==> src/rtl/motor_driver_pkg.sv <==
// Shared mode encoding, wheel FSM states and dead-time bounds for the dual H-bridge driver.
package motor_driver_pkg;

  localparam logic [1:0] MODE_COAST = 2'b00;
  localparam logic [1:0] MODE_FWD   = 2'b01;
  localparam logic [1:0] MODE_REV   = 2'b10;
  localparam logic [1:0] MODE_BRAKE = 2'b11;

  // Low two bits of the four steady states match the mode encoding.
  typedef enum logic [2:0] {
    ST_COAST = 3'b000,
    ST_FWD   = 3'b001,
    ST_REV   = 3'b010,
    ST_BRAKE = 3'b011,
    ST_DEAD  = 3'b100
  } state_t;

  localparam int DEADTIME_MIN = 1;
  localparam int DEADTIME_MAX = 255;
  localparam int WDOG_W       = 22;

  function automatic state_t mode_to_state(input logic [1:0] mode);
    return state_t'({1'b0, mode});
  endfunction

  function automatic logic is_driving(input state_t st);
    return (st == ST_FWD) || (st == ST_REV);
  endfunction

endpackage

==> src/rtl/motor_driver_if.sv <==
// Command handshake from the line-following controller: valid/ready plus per-wheel mode.
interface motor_driver_if;
  logic       cmd_valid;
  logic       cmd_ready;
  logic [1:0] cmd_left;
  logic [1:0] cmd_right;

  modport master (output cmd_valid, output cmd_left, output cmd_right, input cmd_ready);
  modport slave  (input cmd_valid, input cmd_left, input cmd_right, output cmd_ready);
endinterface

==> src/rtl/motor_channel.sv <==
// One wheel: mode FSM with dead-time on every exit from FWD/REV, registered bridge pins.
// Pins follow the state one cycle later; dead_next tells the top the wheel will be in DEAD.
module motor_channel
  import motor_driver_pkg::*;
#(
  parameter int DEADTIME_CYCLES = 16
) (
  input  logic       clk,
  input  logic       rst,
  input  logic       pwm,
  input  logic       cmd_en,
  input  logic [1:0] cmd_mode,
  output logic       in1,
  output logic       in2,
  output logic       dead_next
);

  localparam int DT = (DEADTIME_CYCLES < DEADTIME_MIN) ? DEADTIME_MIN :
                      (DEADTIME_CYCLES > DEADTIME_MAX) ? DEADTIME_MAX : DEADTIME_CYCLES;
  localparam logic [7:0] DT_LOAD = 8'(DT - 1);

  state_t     state;
  state_t     req_st;
  logic [1:0] target;
  logic [7:0] cnt;

  assign req_st    = mode_to_state(cmd_mode);
  assign dead_next = (state == ST_DEAD) ? (cnt != 8'd0)
                                        : (cmd_en && is_driving(state) && (req_st != state));

  always_ff @(posedge clk or posedge rst) begin
    if (rst) begin
      state  <= ST_COAST;
      target <= MODE_COAST;
      cnt    <= 8'd0;
      in1    <= 1'b0;
      in2    <= 1'b0;
    end else begin
      case (state)
        ST_FWD:   begin in1 <= pwm;  in2 <= 1'b0; end
        ST_REV:   begin in1 <= 1'b0; in2 <= pwm;  end
        ST_BRAKE: begin in1 <= 1'b1; in2 <= 1'b1; end
        default:  begin in1 <= 1'b0; in2 <= 1'b0; end
      endcase

      if (state == ST_DEAD) begin
        // A command arriving in DEAD (watchdog coast) replaces the pending target.
        if (cnt == 8'd0) state <= mode_to_state(cmd_en ? cmd_mode : target);
        else             cnt   <= cnt - 8'd1;
        if (cmd_en) target <= cmd_mode;
      end else if (cmd_en && (req_st != state)) begin
        if (is_driving(state)) begin
          state  <= ST_DEAD;
          target <= cmd_mode;
          cnt    <= DT_LOAD;
        end else begin
          state <= req_st;
        end
      end
    end
  end

endmodule

==> src/rtl/motor_driver.sv <==
// Dual H-bridge pin driver: handshake, cmd_ready, two wheel channels, optional watchdog (MOTOR_DRIVER_WATCHDOG_EN).
// Command to pin 2 edges (plus DEADTIME_CYCLES when leaving FWD/REV); cmd_ready low while any wheel is in DEAD.
module motor_driver
  import motor_driver_pkg::*;
#(
  parameter int DEADTIME_CYCLES = 16,
  parameter int WDOG_CYCLES     = 3125000
) (
  input  logic           clk_3125KHz,
  input  logic           reset,
  input  logic           pwm_signal,
  motor_driver_if.slave  cmd,
  output logic           left_in1,
  output logic           left_in2,
  output logic           right_in1,
  output logic           right_in2,
  output logic           wdog_tripped
);

  logic       ready_q;
  logic       accept;
  logic       wdog_fire;
  logic       ch_en;
  logic [1:0] mode_l;
  logic [1:0] mode_r;
  logic       dead_next_l;
  logic       dead_next_r;

  assign cmd.cmd_ready = ready_q;
  assign accept        = cmd.cmd_valid && ready_q;
  assign ch_en         = accept || wdog_fire;
  assign mode_l        = accept ? cmd.cmd_left  : MODE_COAST;
  assign mode_r        = accept ? cmd.cmd_right : MODE_COAST;

  always_ff @(posedge clk_3125KHz or posedge reset) begin
    if (reset) ready_q <= 1'b0;
    else       ready_q <= !(dead_next_l || dead_next_r);
  end

`ifdef MOTOR_DRIVER_WATCHDOG_EN
  localparam logic [WDOG_W-1:0] WDOG_LAST = WDOG_W'(WDOG_CYCLES - 1);

  logic [WDOG_W-1:0] wdog_cnt;

  // Acceptance on the expiry edge suppresses the internal coast.
  assign wdog_fire = !accept && (wdog_cnt == WDOG_LAST);

  always_ff @(posedge clk_3125KHz or posedge reset) begin
    if (reset) begin
      wdog_cnt     <= '0;
      wdog_tripped <= 1'b0;
    end else if (accept) begin
      wdog_cnt     <= '0;
      wdog_tripped <= 1'b0;
    end else if (wdog_fire) begin
      wdog_cnt     <= '0;
      wdog_tripped <= 1'b1;
    end else begin
      wdog_cnt     <= wdog_cnt + 1'b1;
    end
  end
`else
  assign wdog_fire    = 1'b0;
  // Period parameter is kept so both builds share one parameter list.
  assign wdog_tripped = 1'b0 & (WDOG_CYCLES != 0);
`endif

  motor_channel #(.DEADTIME_CYCLES(DEADTIME_CYCLES)) u_left (
    .clk       (clk_3125KHz),
    .rst       (reset),
    .pwm       (pwm_signal),
    .cmd_en    (ch_en),
    .cmd_mode  (mode_l),
    .in1       (left_in1),
    .in2       (left_in2),
    .dead_next (dead_next_l)
  );

  motor_channel #(.DEADTIME_CYCLES(DEADTIME_CYCLES)) u_right (
    .clk       (clk_3125KHz),
    .rst       (reset),
    .pwm       (pwm_signal),
    .cmd_en    (ch_en),
    .cmd_mode  (mode_r),
    .in1       (right_in1),
    .in2       (right_in2),
    .dead_next (dead_next_r)
  );

endmodule
==> src/flat_wrapper.sv <==
// flat-port wrapper written by rule: the top's interface ports become plain ports
module motor_driver_flat import motor_driver_pkg::*;
#(
  parameter int DEADTIME_CYCLES = 16,
  parameter int WDOG_CYCLES     = 3125000
)
  (clk_3125KHz, reset, pwm_signal, left_in1, left_in2, right_in1, right_in2, wdog_tripped, cmd_cmd_valid, cmd_cmd_left, cmd_cmd_right, cmd_cmd_ready);
  motor_driver_if cmd_i ();
  input  logic clk_3125KHz;
  input  logic reset;
  input  logic pwm_signal;
  output logic left_in1;
  output logic left_in2;
  output logic right_in1;
  output logic right_in2;
  output logic wdog_tripped;
  input wire logic [$bits(cmd_i.cmd_valid)-1:0] cmd_cmd_valid;
  input wire logic [$bits(cmd_i.cmd_left)-1:0] cmd_cmd_left;
  input wire logic [$bits(cmd_i.cmd_right)-1:0] cmd_cmd_right;
  output wire logic [$bits(cmd_i.cmd_ready)-1:0] cmd_cmd_ready;
  assign cmd_i.cmd_valid = cmd_cmd_valid;
  assign cmd_i.cmd_left = cmd_cmd_left;
  assign cmd_i.cmd_right = cmd_cmd_right;
  assign cmd_cmd_ready = cmd_i.cmd_ready;
  motor_driver #(.DEADTIME_CYCLES(DEADTIME_CYCLES), .WDOG_CYCLES(WDOG_CYCLES)) u_core (.clk_3125KHz(clk_3125KHz), .reset(reset), .pwm_signal(pwm_signal), .cmd(cmd_i), .left_in1(left_in1), .left_in2(left_in2), .right_in1(right_in1), .right_in2(right_in2), .wdog_tripped(wdog_tripped));
endmodule
==> config.mk <==
export PLATFORM = ihp-sg13g2
export DESIGN_NAME = motor_driver_flat
export DESIGN_NICKNAME = d
export VERILOG_FILES = /design/src/rtl/motor_driver_pkg.sv /design/src/rtl/motor_driver_if.sv /design/src/rtl/motor_channel.sv /design/src/rtl/motor_driver.sv /design/src/flat_wrapper.sv
export SDC_FILE = /design/constraint.sdc
export NUM_CORES = 1
export LEC_CHECK = 0
export ABC_CLOCK_PERIOD_IN_PS = 1400
export BUFFER_PORTS_ARGS = -buffer_cell sg13g2_buf_2
export CAP_MARGIN = 20
export CORE_MARGIN = 20
export CORE_UTILIZATION = 40
export DETAILED_ROUTE_END_ITERATION = 16
export PLACE_DENSITY = 0.56
export SLEW_MARGIN = 20
export SYNTH_ARGS = -nofsm -noshare
export SYNTH_HDL_FRONTEND = slang
export SYNTH_HIERARCHICAL = 1
export SYNTH_SLANG_ARGS = --single-unit
==> constraint.sdc <==
create_clock -name clk_3125KHz -period 1.4 [get_ports clk_3125KHz]
set_input_delay 0.28 -clock clk_3125KHz [delete_from_list [all_inputs] [get_ports clk_3125KHz]]
set_output_delay 0.28 -clock clk_3125KHz [all_outputs]
set_load 0.02 [all_outputs]
==> results of run 1 <==
placed cells by master (no fill, tap or decap), types with 4 or more instances in the layout:
cell type  netlist  routed
o21ai_1         38      38
dfrbpq_1        31      31
inv_1           19      20
nand2_1         20      20
nor2_1          19      19
buf_1            3      18
buf_2            2      13
buf_4            2       9
nand2b_1         8       8
nor2b_1          8       8
nor3_1           8       8
mux2_1           8       8
and2_1           5       5
and3_1           4       4
a22oi_1          4       4
nor3_2           4       4
or3_1            4       4
nand2_2          4       4
nor4_1           4       4
a21o_1           4       4
nand3_1          4       4
a21oi_1          4       4
metrics by stage:
step	hold WS, ps	util (%)
2_1_floorplan	261	-
3_3_place_gp	279	43.4
3_5_place_dp	277	43.4
4_1_cts	256	45.1
5_1_grt	249	45.1
6_report	266	45.1
state kept, by name (all words and copies together) (netlist names):
name                   cells
u_core/u_left/cnt          8
u_core/u_right/cnt         8
u_core/u_left/state        3
u_core/u_right/state       3
u_core/u_left/target       2
u_core/u_right/target      2
u_core/cmd.cmd_ready       1
u_core/u_left/in1          1
u_core/u_left/in2          1
u_core/u_right/in1         1
u_core/u_right/in2         1
critical path, cell delays in order (launching register included):
cell and delay, ps:
dfrbpq_1 220, and3_1 160, buf_1 130, nor2_1 60, o21ai_1 90, nand4_1 130, o21ai_1 120, mux2_1 200
kinds of logic after synthesis:
| group | share of synthesized area [%] |
|---|---|
| buffers and inverters | 7.84 |
| xor gates and xnor gates | 0.865 |
| DFF | 45.3 |
| other | 0.216 |
| muxes | 4.33 |
| and+or+nand+nor | 27.3 |
| AOI/OAI and AO/OA | 14.2 |
per-layer routing:
metal | GRT usage [%] | wire, um | up-vias
Metal1 | - | - | 828
Metal2 | 12.3 | 2910 | 664
Metal3 | 6.66 | 2070 | 13
Metal4 | 0 | 90 | 0
Metal5 | 0 | 0 | -
worst paths after layout:
path	from	end	cells past startpoint
worst max-delay path	u_core/cmd.cmd_ready$_DFF_PP0_	u_core/u_left/state[0]$_DFFE_PP0P_	7
worst min-delay path	reset	u_core/cmd.cmd_ready$_DFF_PP0_	2
worst max register to register	u_core/cmd.cmd_ready$_DFF_PP0_	u_core/u_left/state[0]$_DFFE_PP0P_	7
worst min register to register	u_core/u_left/cnt[2]$_DFFE_PP0P_	u_core/u_left/cnt[2]$_DFFE_PP0P_	2
max in group asynchronous	reset	u_core/u_left/target[0]$_DFFE_PP0P_	3
min in group clk_3125KHz	pwm_signal	u_core/u_left/in2$_DFF_PP0_	3
final cells by class:
type / instances / area share (%)
clock buffers: 9 / 3.65
clock inverters: 1 / 0.152
inverters: 19 / 2.89
multi-input cells: 158 / 43.7
flip-flops and latches: 31 / 42.4
tie cells: 1 / 0.203
repair buffers: 31 / 6.94
power by group:
group | internal (W) | switching [W]
clock network | 0.000236 | 0.000198
logic | 0.000414 | 0.000574
registers | 0.00152 | 0.000131
==> impl_metrics.json, run 1 <==
{
  "num_rows": 23,
  "cp-end-kind": "flop",
  "multi_input_area_sq_um": 1570,
  "grt_use_total_pct": 4.55,
  "final.period_utilization_pct": 87.7,
  "synth_area_leader_cell": "dfrbpq_1",
  "ant_nets": 0,
  "ios": 14,
  "clk_latency_ps": 220,
  "io_buffers": 12,
  "dpl_cell_area_sq_um": 3440,
  "cts.path.max_buffers": 2,
  "syn_to_final_growth_pct": 6.71,
  "regArea_sq_um": 1520,
  "vias_per_cell": 6.02,
  "drv_cap": 0,
  "synth_area_sq_um": 3350,
  "drtIter0Drc": 54,
  "synth_top_area_share_pct": 45.3,
  "period_needed_ps": 1230,
  "firstDrtPassIters": 4,
  "seq_area_frac_synth_pct": 45.3,
  "post_cts.repair.setup_buffers": 0,
  "fin_tns_setup_ps": 0,
  "status": "completed",
  "hold_viol": 0,
  "syn_inst": 218,
  "dieArea_sq_um": 17300,
  "die_h_um": 132,
  "rsz0062_at_grt": "false",
  "gp_congestion": 0.456,
  "fmax_mhz": 814,
  "antenna_cells": 0,
  "tritoncts.num_buffers": 9,
  "drt-total-wl_um": 5070,
  "h-tree-depth": 3,
  "maxSlewViolCount": 0,
  "cp-start-kind": "flop",
  "drive_gt1_share_pct": 12.8,
  "p_total_w": 0.00308,
  "yosysUniqueCellTypes": 28,
  "yosysMostFrequentCell": "o21ai_1",
  "ir_worst_vdd_uv": 4990,
  "syn-num-nets": 226,
  "grt_first_pass_wirelength_um": 8730,
  "syn_area_per_cell_sq_um": 15.4,
  "grt_overflow": 0,
  "place_ws_ps": 62.6,
  "cts_tree": "done",
  "arrival_ps": 1330,
  "ys.flop_type": "dfrbpq_1",
  "crit_type": "flop to flop",
  "hold_buffers": 0,
  "synth_warnings": 6,
  "core_region_area_sq_um": 7930,
  "dp_cells": 240,
  "min_path_type": "primary input to asynchronous set/reset pin",
  "power_density_nw_per_um2": 859,
  "start_util_pct": 42.3,
  "critPathMaxFanout": 6,
  "drc": 0,
  "synthTopCellsByCount": "o21ai_1, dfrbpq_1, nand2_1",
  "finalInstanceArea_sq_um": 3580,
  "p_leak_nw": 285,
  "maxSlewHeadroom_pct": 91.4,
  "wl_per_cell_um": 20.3,
  "critical_path_required_ps": 1500,
  "setup_slack_ps": 172,
  "nNetsFinal": 259,
  "die_w_um": 132,
  "ys_top_cells_by_area": "dfrbpq_1, o21ai_1, mux2_1",
  "finalSetupViolations": 0,
  "tapCellCount": 0,
  "vias": 1505,
  "finalClockSkew_ps": 2.68,
  "grt_pass1_vias": 1522,
  "drv_fanout": 0,
  "rrSetupSlack_ps": 170,
  "cts.clk_slew.worst_paths_ps": 40,
  "cts.sinks": 31,
  "n_fill_cell": 494,
  "grt_max_degree": 9,
  "antenna_found_initial": 0,
  "root_buffer": "buf_4",
  "ctsResizeCount": 0,
  "fin_cells": 250,
  "dpl.hpwl_um": 3850,
  "worstMarginPinSlew_ps": 215,
  "yosys_register_bits": 31
}
Power figures use the tool's default switching activity.
==> run 2, diff against run 1 <==
- PLACE_DENSITY: 0.56 -> not set
- PLACE_DENSITY_LB_ADDON: not set -> 0.3
- SLEW_MARGIN: 20 -> not set
==> impl_metrics.json, run 2 (synthesis gave the netlist of run 1 again) <==
{
  "worstMarginPinSlew_ps": 225,
  "grt_max_degree": 9,
  "grt_overflow": 0,
  "period_needed_ps": 1250,
  "drtIter0Drc": 63,
  "crit_chain": "and3_1 > buf_1 > nor2_1 > o21ai_1 > nand4_1 > o21ai_1 > mux2_1",
  "post_cts.repair.setup_buffers": 0,
  "die_w_um": 132,
  "dieArea_sq_um": 17300,
  "metal2_usage_pct": 11.1,
  "drv_fanout": 0,
  "place_ws_ps": 54.0,
  "cp-end-kind": "flop",
  "hold_slack_ps": 255,
  "grtUsagemetal3_pct": 7.17,
  "die_h_um": 132,
  "cts.sinks": 31,
  "fin_tns_setup_ps": 0,
  "finalSetupViolations": 0,
  "p_leak_nw": 285,
  "drc": 0,
  "grt_first_pass_wirelength_um": 8630,
  "final_cell_mix": "o21ai_1, dfrbpq_1, inv_1, nand2_1",
  "cp-start-kind": "flop",
  "crit_type": "flop to flop",
  "drive_gt1_share_pct": 12.7,
  "slowest_delay_ps": 230,
  "dpl.hpwl_um": 3770,
  "critical_path_required_ps": 1500,
  "maxSlewHeadroom_pct": 91.0,
  "grt_pass1_vias": 1520,
  "cts.clk_slew.worst_paths_ps": 40,
  "root_buffer": "buf_4",
  "status": "completed",
  "maxSlewViolCount": 0,
  "grt_use_total_pct": 4.45,
  "firstDrtPassIters": 4,
  "mostFrequentLayoutCell": "o21ai_1",
  "io_buffers": 12,
  "nNetsFinal": 260,
  "reg_top3": "u_core/u_left/cnt (8), u_core/u_right/cnt (8)",
  "cpMostUsedCell": "o21ai_1",
  "wl_per_cell_um": 20.1,
  "ios": 14,
  "tapCellCount": 0,
  "h-tree-depth": 3,
  "drt-total-wl_um": 5060,
  "tritoncts.num_buffers": 9,
  "min_path_type": "primary input to flop",
  "ir_worst_vdd_uv": 5030,
  "fmax_mhz": 798,
  "drv_cap": 0,
  "critPathMaxFanout": 6,
  "ctsResizeCount": 0,
  "antenna_cells": 0,
  "n_fill_cell": 496,
  "clk_latency_ps": 220,
  "hold_buffers": 0,
  "syn_to_final_growth_pct": 6.92,
  "cts_tree": "done",
  "p_total_w": 0.00308,
  "num_rows": 23,
  "start_util_pct": 42.3,
  "power_density_nw_per_um2": 858,
  "finalClockSkew_ps": 5.30,
  "core_region_area_sq_um": 7930,
  "cts.path.max_buffers": 2,
  "dpl_cell_area_sq_um": 3450,
  "gp_congestion": 0.464,
  "setup_slack_ps": 147,
  "hold_viol": 0,
  "arrival_ps": 1360,
  "busiest_layer": "Metal2",
  "rsz0062_at_grt": "false",
  "antenna_found_initial": 0,
  "finalInstanceArea_sq_um": 3590,
  "ant_nets": 0,
  "vias_per_cell": 6.02,
  "final.period_utilization_pct": 89.5,
  "grt_use_metal4_pct": 0,
  "vias": 1510,
  "critPathSlowestCell": "dfrbpq_1"
}
run 2: changes by cell type in the layout (fill, tap and decap cells not counted), sizes merged:
cell / change
buf: +1
run 2: cell type report:
type	count	area [sq um]	share of cell area (%)
inverter	19	103	2.88
clock buffer	9	131	3.64
timing repair buffer	32	256	7.13
sequential	31	1520	42.3
multi-input combinational	158	1570	43.7
clock inverter	1	5.44	0.152
tie	1	7.26	0.202
run 2: final timing paths:
path / slack [ps] / cells past startpoint / startpoint / to
worst max-delay path: 150 / 7 / u_core/cmd.cmd_ready$_DFF_PP0_ / u_core/u_left/state[1]$_DFFE_PP0P_
worst min-delay path: 250 / 3 / pwm_signal / u_core/u_left/in2$_DFF_PP0_
worst max register to register: 150 / 7 / u_core/cmd.cmd_ready$_DFF_PP0_ / u_core/u_left/state[1]$_DFFE_PP0P_
worst min register to register: 280 / 2 / u_core/u_left/cnt[2]$_DFFE_PP0P_ / u_core/u_left/cnt[2]$_DFFE_PP0P_
max in group asynchronous: 740 / 3 / reset / u_core/u_right/cnt[6]$_DFFE_PP0P_
min in group asynchronous: 270 / 2 / reset / u_core/cmd.cmd_ready$_DFF_PP0_
run 2: critical path: cells and delay by family (launching register included):
kind / cells / cell delay (ps)
AND/OR/NAND/NOR: 3 / 350
flip-flops: 1 / 230
AO/OA/AOI/OAI: 2 / 220
multiplexers: 1 / 210
buffers and inverters: 1 / 120
run 2: power breakdown:
group	switching (W)	internal (W)	total [W]
clock network	0.000199	0.000236	0.000436
logic	0.000581	0.000413	0.000994
registers	0.000125	0.00152	0.00165
total	0.000905	0.00217	0.00308
run 2: per-stage QoR:
| stage | cells | utilization [%] |
|---|---|---|
| after floorplan | 218 | - |
| after global placement | 241 | 43.5 |
| after detailed placement | 241 | 43.5 |
| after CTS | 251 | 45.2 |
| after global routing | 251 | 45.2 |
| final | 251 | 45.2 |
run 2: metal layers:
| layer | vias up | routed length [um] |
|---|---|---|
| Metal1 | 834 | - |
| Metal2 | 657 | 2840 |
| Metal3 | 19 | 2120 |
| Metal4 | 0 | 103 |
| Metal5 | - | 0 |
==> run 3, diff against run 2 <==
- ABC_AREA: not set -> 1
- BUFFER_PORTS_ARGS: -buffer_cell sg13g2_buf_2 -> -buffer_cell sg13g2_buf_1
- PLACE_DENSITY_LB_ADDON: 0.3 -> not set
==> impl_metrics.json, run 3 <==
{
  "critPathMaxFanout": 6,
  "cts.clk_slew.worst_paths_ps": 40,
  "dp_cells": 239,
  "ir_worst_vdd_uv": 7130,
  "dpl.hpwl_um": 3550,
  "ant_nets": 0,
  "maxSlewHeadroom_pct": 91.7,
  "root_buffer": "buf_4",
  "synthTopCellsByCount": "nand2_1, nand3_1, dfrbpq_1",
  "n_fill_cell": 437,
  "antenna_cells": 0,
  "hold_slack_ps": 257,
  "drive_gt1_share_pct": 14.1,
  "cp-end-kind": "flop",
  "syn_inst": 217,
  "post_cts.repair.setup_buffers": 0,
  "multi_input_area_sq_um": 1390,
  "grt_max_degree": 9,
  "finalSetupViolations": 0,
  "arrival_ps": 1310,
  "min_path_type": "primary input to flop",
  "clk_latency_ps": 220,
  "num_rows": 22,
  "final_cell_mix": "nand2_1, nand3_1, dfrbpq_1",
  "finalClockSkew_ps": 4.41,
  "drv_fanout": 0,
  "power_density_nw_per_um2": 1020,
  "p_leak_nw": 262,
  "period_needed_ps": 1220,
  "firstDrtPassIters": 4,
  "metal4_length_um": 11,
  "dpl_cell_area_sq_um": 3290,
  "antenna_found_initial": 0,
  "cts_tree": "done",
  "hold_path_depth": 3,
  "grt_use_total_pct": 4.41,
  "fin_cells": 249,
  "tapCellCount": 0,
  "reg2regPathDepth": 9,
  "drtIter0Drc": 29,
  "drt-total-wl_um": 4630,
  "critical_path_required_ps": 1500,
  "drv_cap": 0,
  "hold_buffers": 0,
  "regArea_sq_um": 1520,
  "seq_area_frac_synth_pct": 48.5,
  "hold_viol": 0,
  "vias": 1383,
  "wl_metal3_um": 2190,
  "grt_overflow": 0,
  "nNetsFinal": 258,
  "drc": 0,
  "fin_tns_setup_ps": 0,
  "fmax_mhz": 823,
  "die_h_um": 129,
  "grt_first_pass_wirelength_um": 7920,
  "final.period_utilization_pct": 86.8,
  "tritoncts.num_buffers": 9,
  "syn-num-nets": 225,
  "ys_top_cells_by_area": "dfrbpq_1, nand2_1, nand3_1",
  "synth_top_area_share_pct": 48.5,
  "die_w_um": 129,
  "synth_area_leader_cell": "dfrbpq_1",
  "gp_congestion": 0.463,
  "ctsResizeCount": 0,
  "worstMarginPinSlew_ps": 208,
  "reg_top3": "u_core/u_left/cnt (8), u_core/u_right/cnt (8)",
  "crit_type": "flop to flop",
  "grt_pass1_vias": 1440,
  "synth_warnings": 6,
  "cp-start-kind": "flop",
  "finalInstanceArea_sq_um": 3430,
  "rsz0062_at_grt": "false",
  "critPathSlowestCell": "dfrbpq_1",
  "yosys_register_bits": 31,
  "status": "completed",
  "crit_chain": "nand2_2 > nor2b_1 > xnor2_1 > nand3_1 > nand3_1 > nand2_2 > buf_1 > nor2_1 > a21oi_1",
  "dieArea_sq_um": 16500,
  "wl_per_cell_um": 18.6,
  "wl_metal2_um": 2430,
  "h-tree-depth": 3,
  "mostFrequentLayoutCell": "nand2_1",
  "syn_area_per_cell_sq_um": 14.4,
  "core_region_area_sq_um": 7340,
  "slowest_delay_ps": 200,
  "ys.flop_type": "dfrbpq_1",
  "io_buffers": 12,
  "ios": 14,
  "syn_to_final_growth_pct": 9.32,
  "synth_area_sq_um": 3130,
  "cts.sinks": 31,
  "cts.path.max_buffers": 2,
  "maxSlewViolCount": 0,
  "yosysMostFrequentCell": "nand2_1",
  "yosysUniqueCellTypes": 19,
  "vias_per_cell": 5.55,
  "p_total_w": 0.00351,
  "start_util_pct": 42.7
}
==> run 3: cell count changes in the layout (fill, tap and decap cells not counted), sizes merged, moves of 5 or more <==
cell and change:
buf -7, mux2 -8, inv +9, or3 -6, nand3 +30, xnor2 +6, nand2 +35, o21ai -26
and2 -5, a21oi +6, nor3 -10
==> run 3: kinds of logic after synthesis <==
family / Yosys count / synth area share, %
other: 1 / 0.232
AND/OR/NAND/NOR: 124 / 34.2
buffers and inverters: 31 / 7.06
XOR/XNOR: 8 / 3.71
flip-flops: 31 / 48.5
AO/OA/AOI/OAI: 22 / 6.37
==> run 3: metrics by stage <==
step,worst slack (ps),utilization (%)
floorplan,299,-
global placement,58.4,44.8
detailed placement,52.6,44.8
CTS,161,46.6
global route,30.8,46.6
finish,185,46.6
==> run 3: final timing paths <==
kind	start	end	slack, ps
min	pwm_signal	u_core/u_right/in1$_DFF_PP0_	260
max	u_core/cmd.cmd_ready$_DFF_PP0_	u_core/u_left/target[1]$_DFFE_PP0P_	180
min reg2reg	u_core/u_left/cnt[7]$_DFFE_PP0P_	u_core/u_left/cnt[7]$_DFFE_PP0P_	280
max in group asynchronous	reset	u_core/u_right/state[0]$_DFFE_PP0P_	730
min in group asynchronous	reset	u_core/cmd.cmd_ready$_DFF_PP0_	290
max reg2reg	u_core/cmd.cmd_ready$_DFF_PP0_	u_core/u_left/target[1]$_DFFE_PP0P_	180
==> run 3: area by class of cell <==
| cell class | instances | area share, % |
|---|---|---|
| Inverter | 28 | 5.40 |
| Sequential cell | 31 | 44.3 |
| Clock buffer | 9 | 3.81 |
| Clock inverter | 1 | 0.159 |
| Multi-Input combinational cell | 154 | 40.5 |
| Timing Repair Buffer | 25 | 5.61 |
| Tie cell | 1 | 0.212 |
==> run 3: critical path, delay by kind of cell, from the launching register on <==
kind,cells,cell delay [ps]
buffers and inverters,1,130
xor gates and xnor gates,1,110
and+or+nand+nor,6,610
DFF,1,200
AOI/OAI and AO/OA,1,40
==> run 3: power by group <==
group	switching (W)	internal, W
Sequential	0.000209	0.00173
Combinational	0.000686	0.000448
Clock	0.000200	0.000236
Total	0.00110	0.00241
==> run 3: layer usage <==
metal / vias to the layer above / global-route usage [%] / share of wire (%)
Metal1: 782 / - / -
Metal2: 599 / 11.0 / 52
Metal3: 2 / 7.08 / 47
Metal4: 0 / 0 / 0.24
Metal5: - / 0 / 0
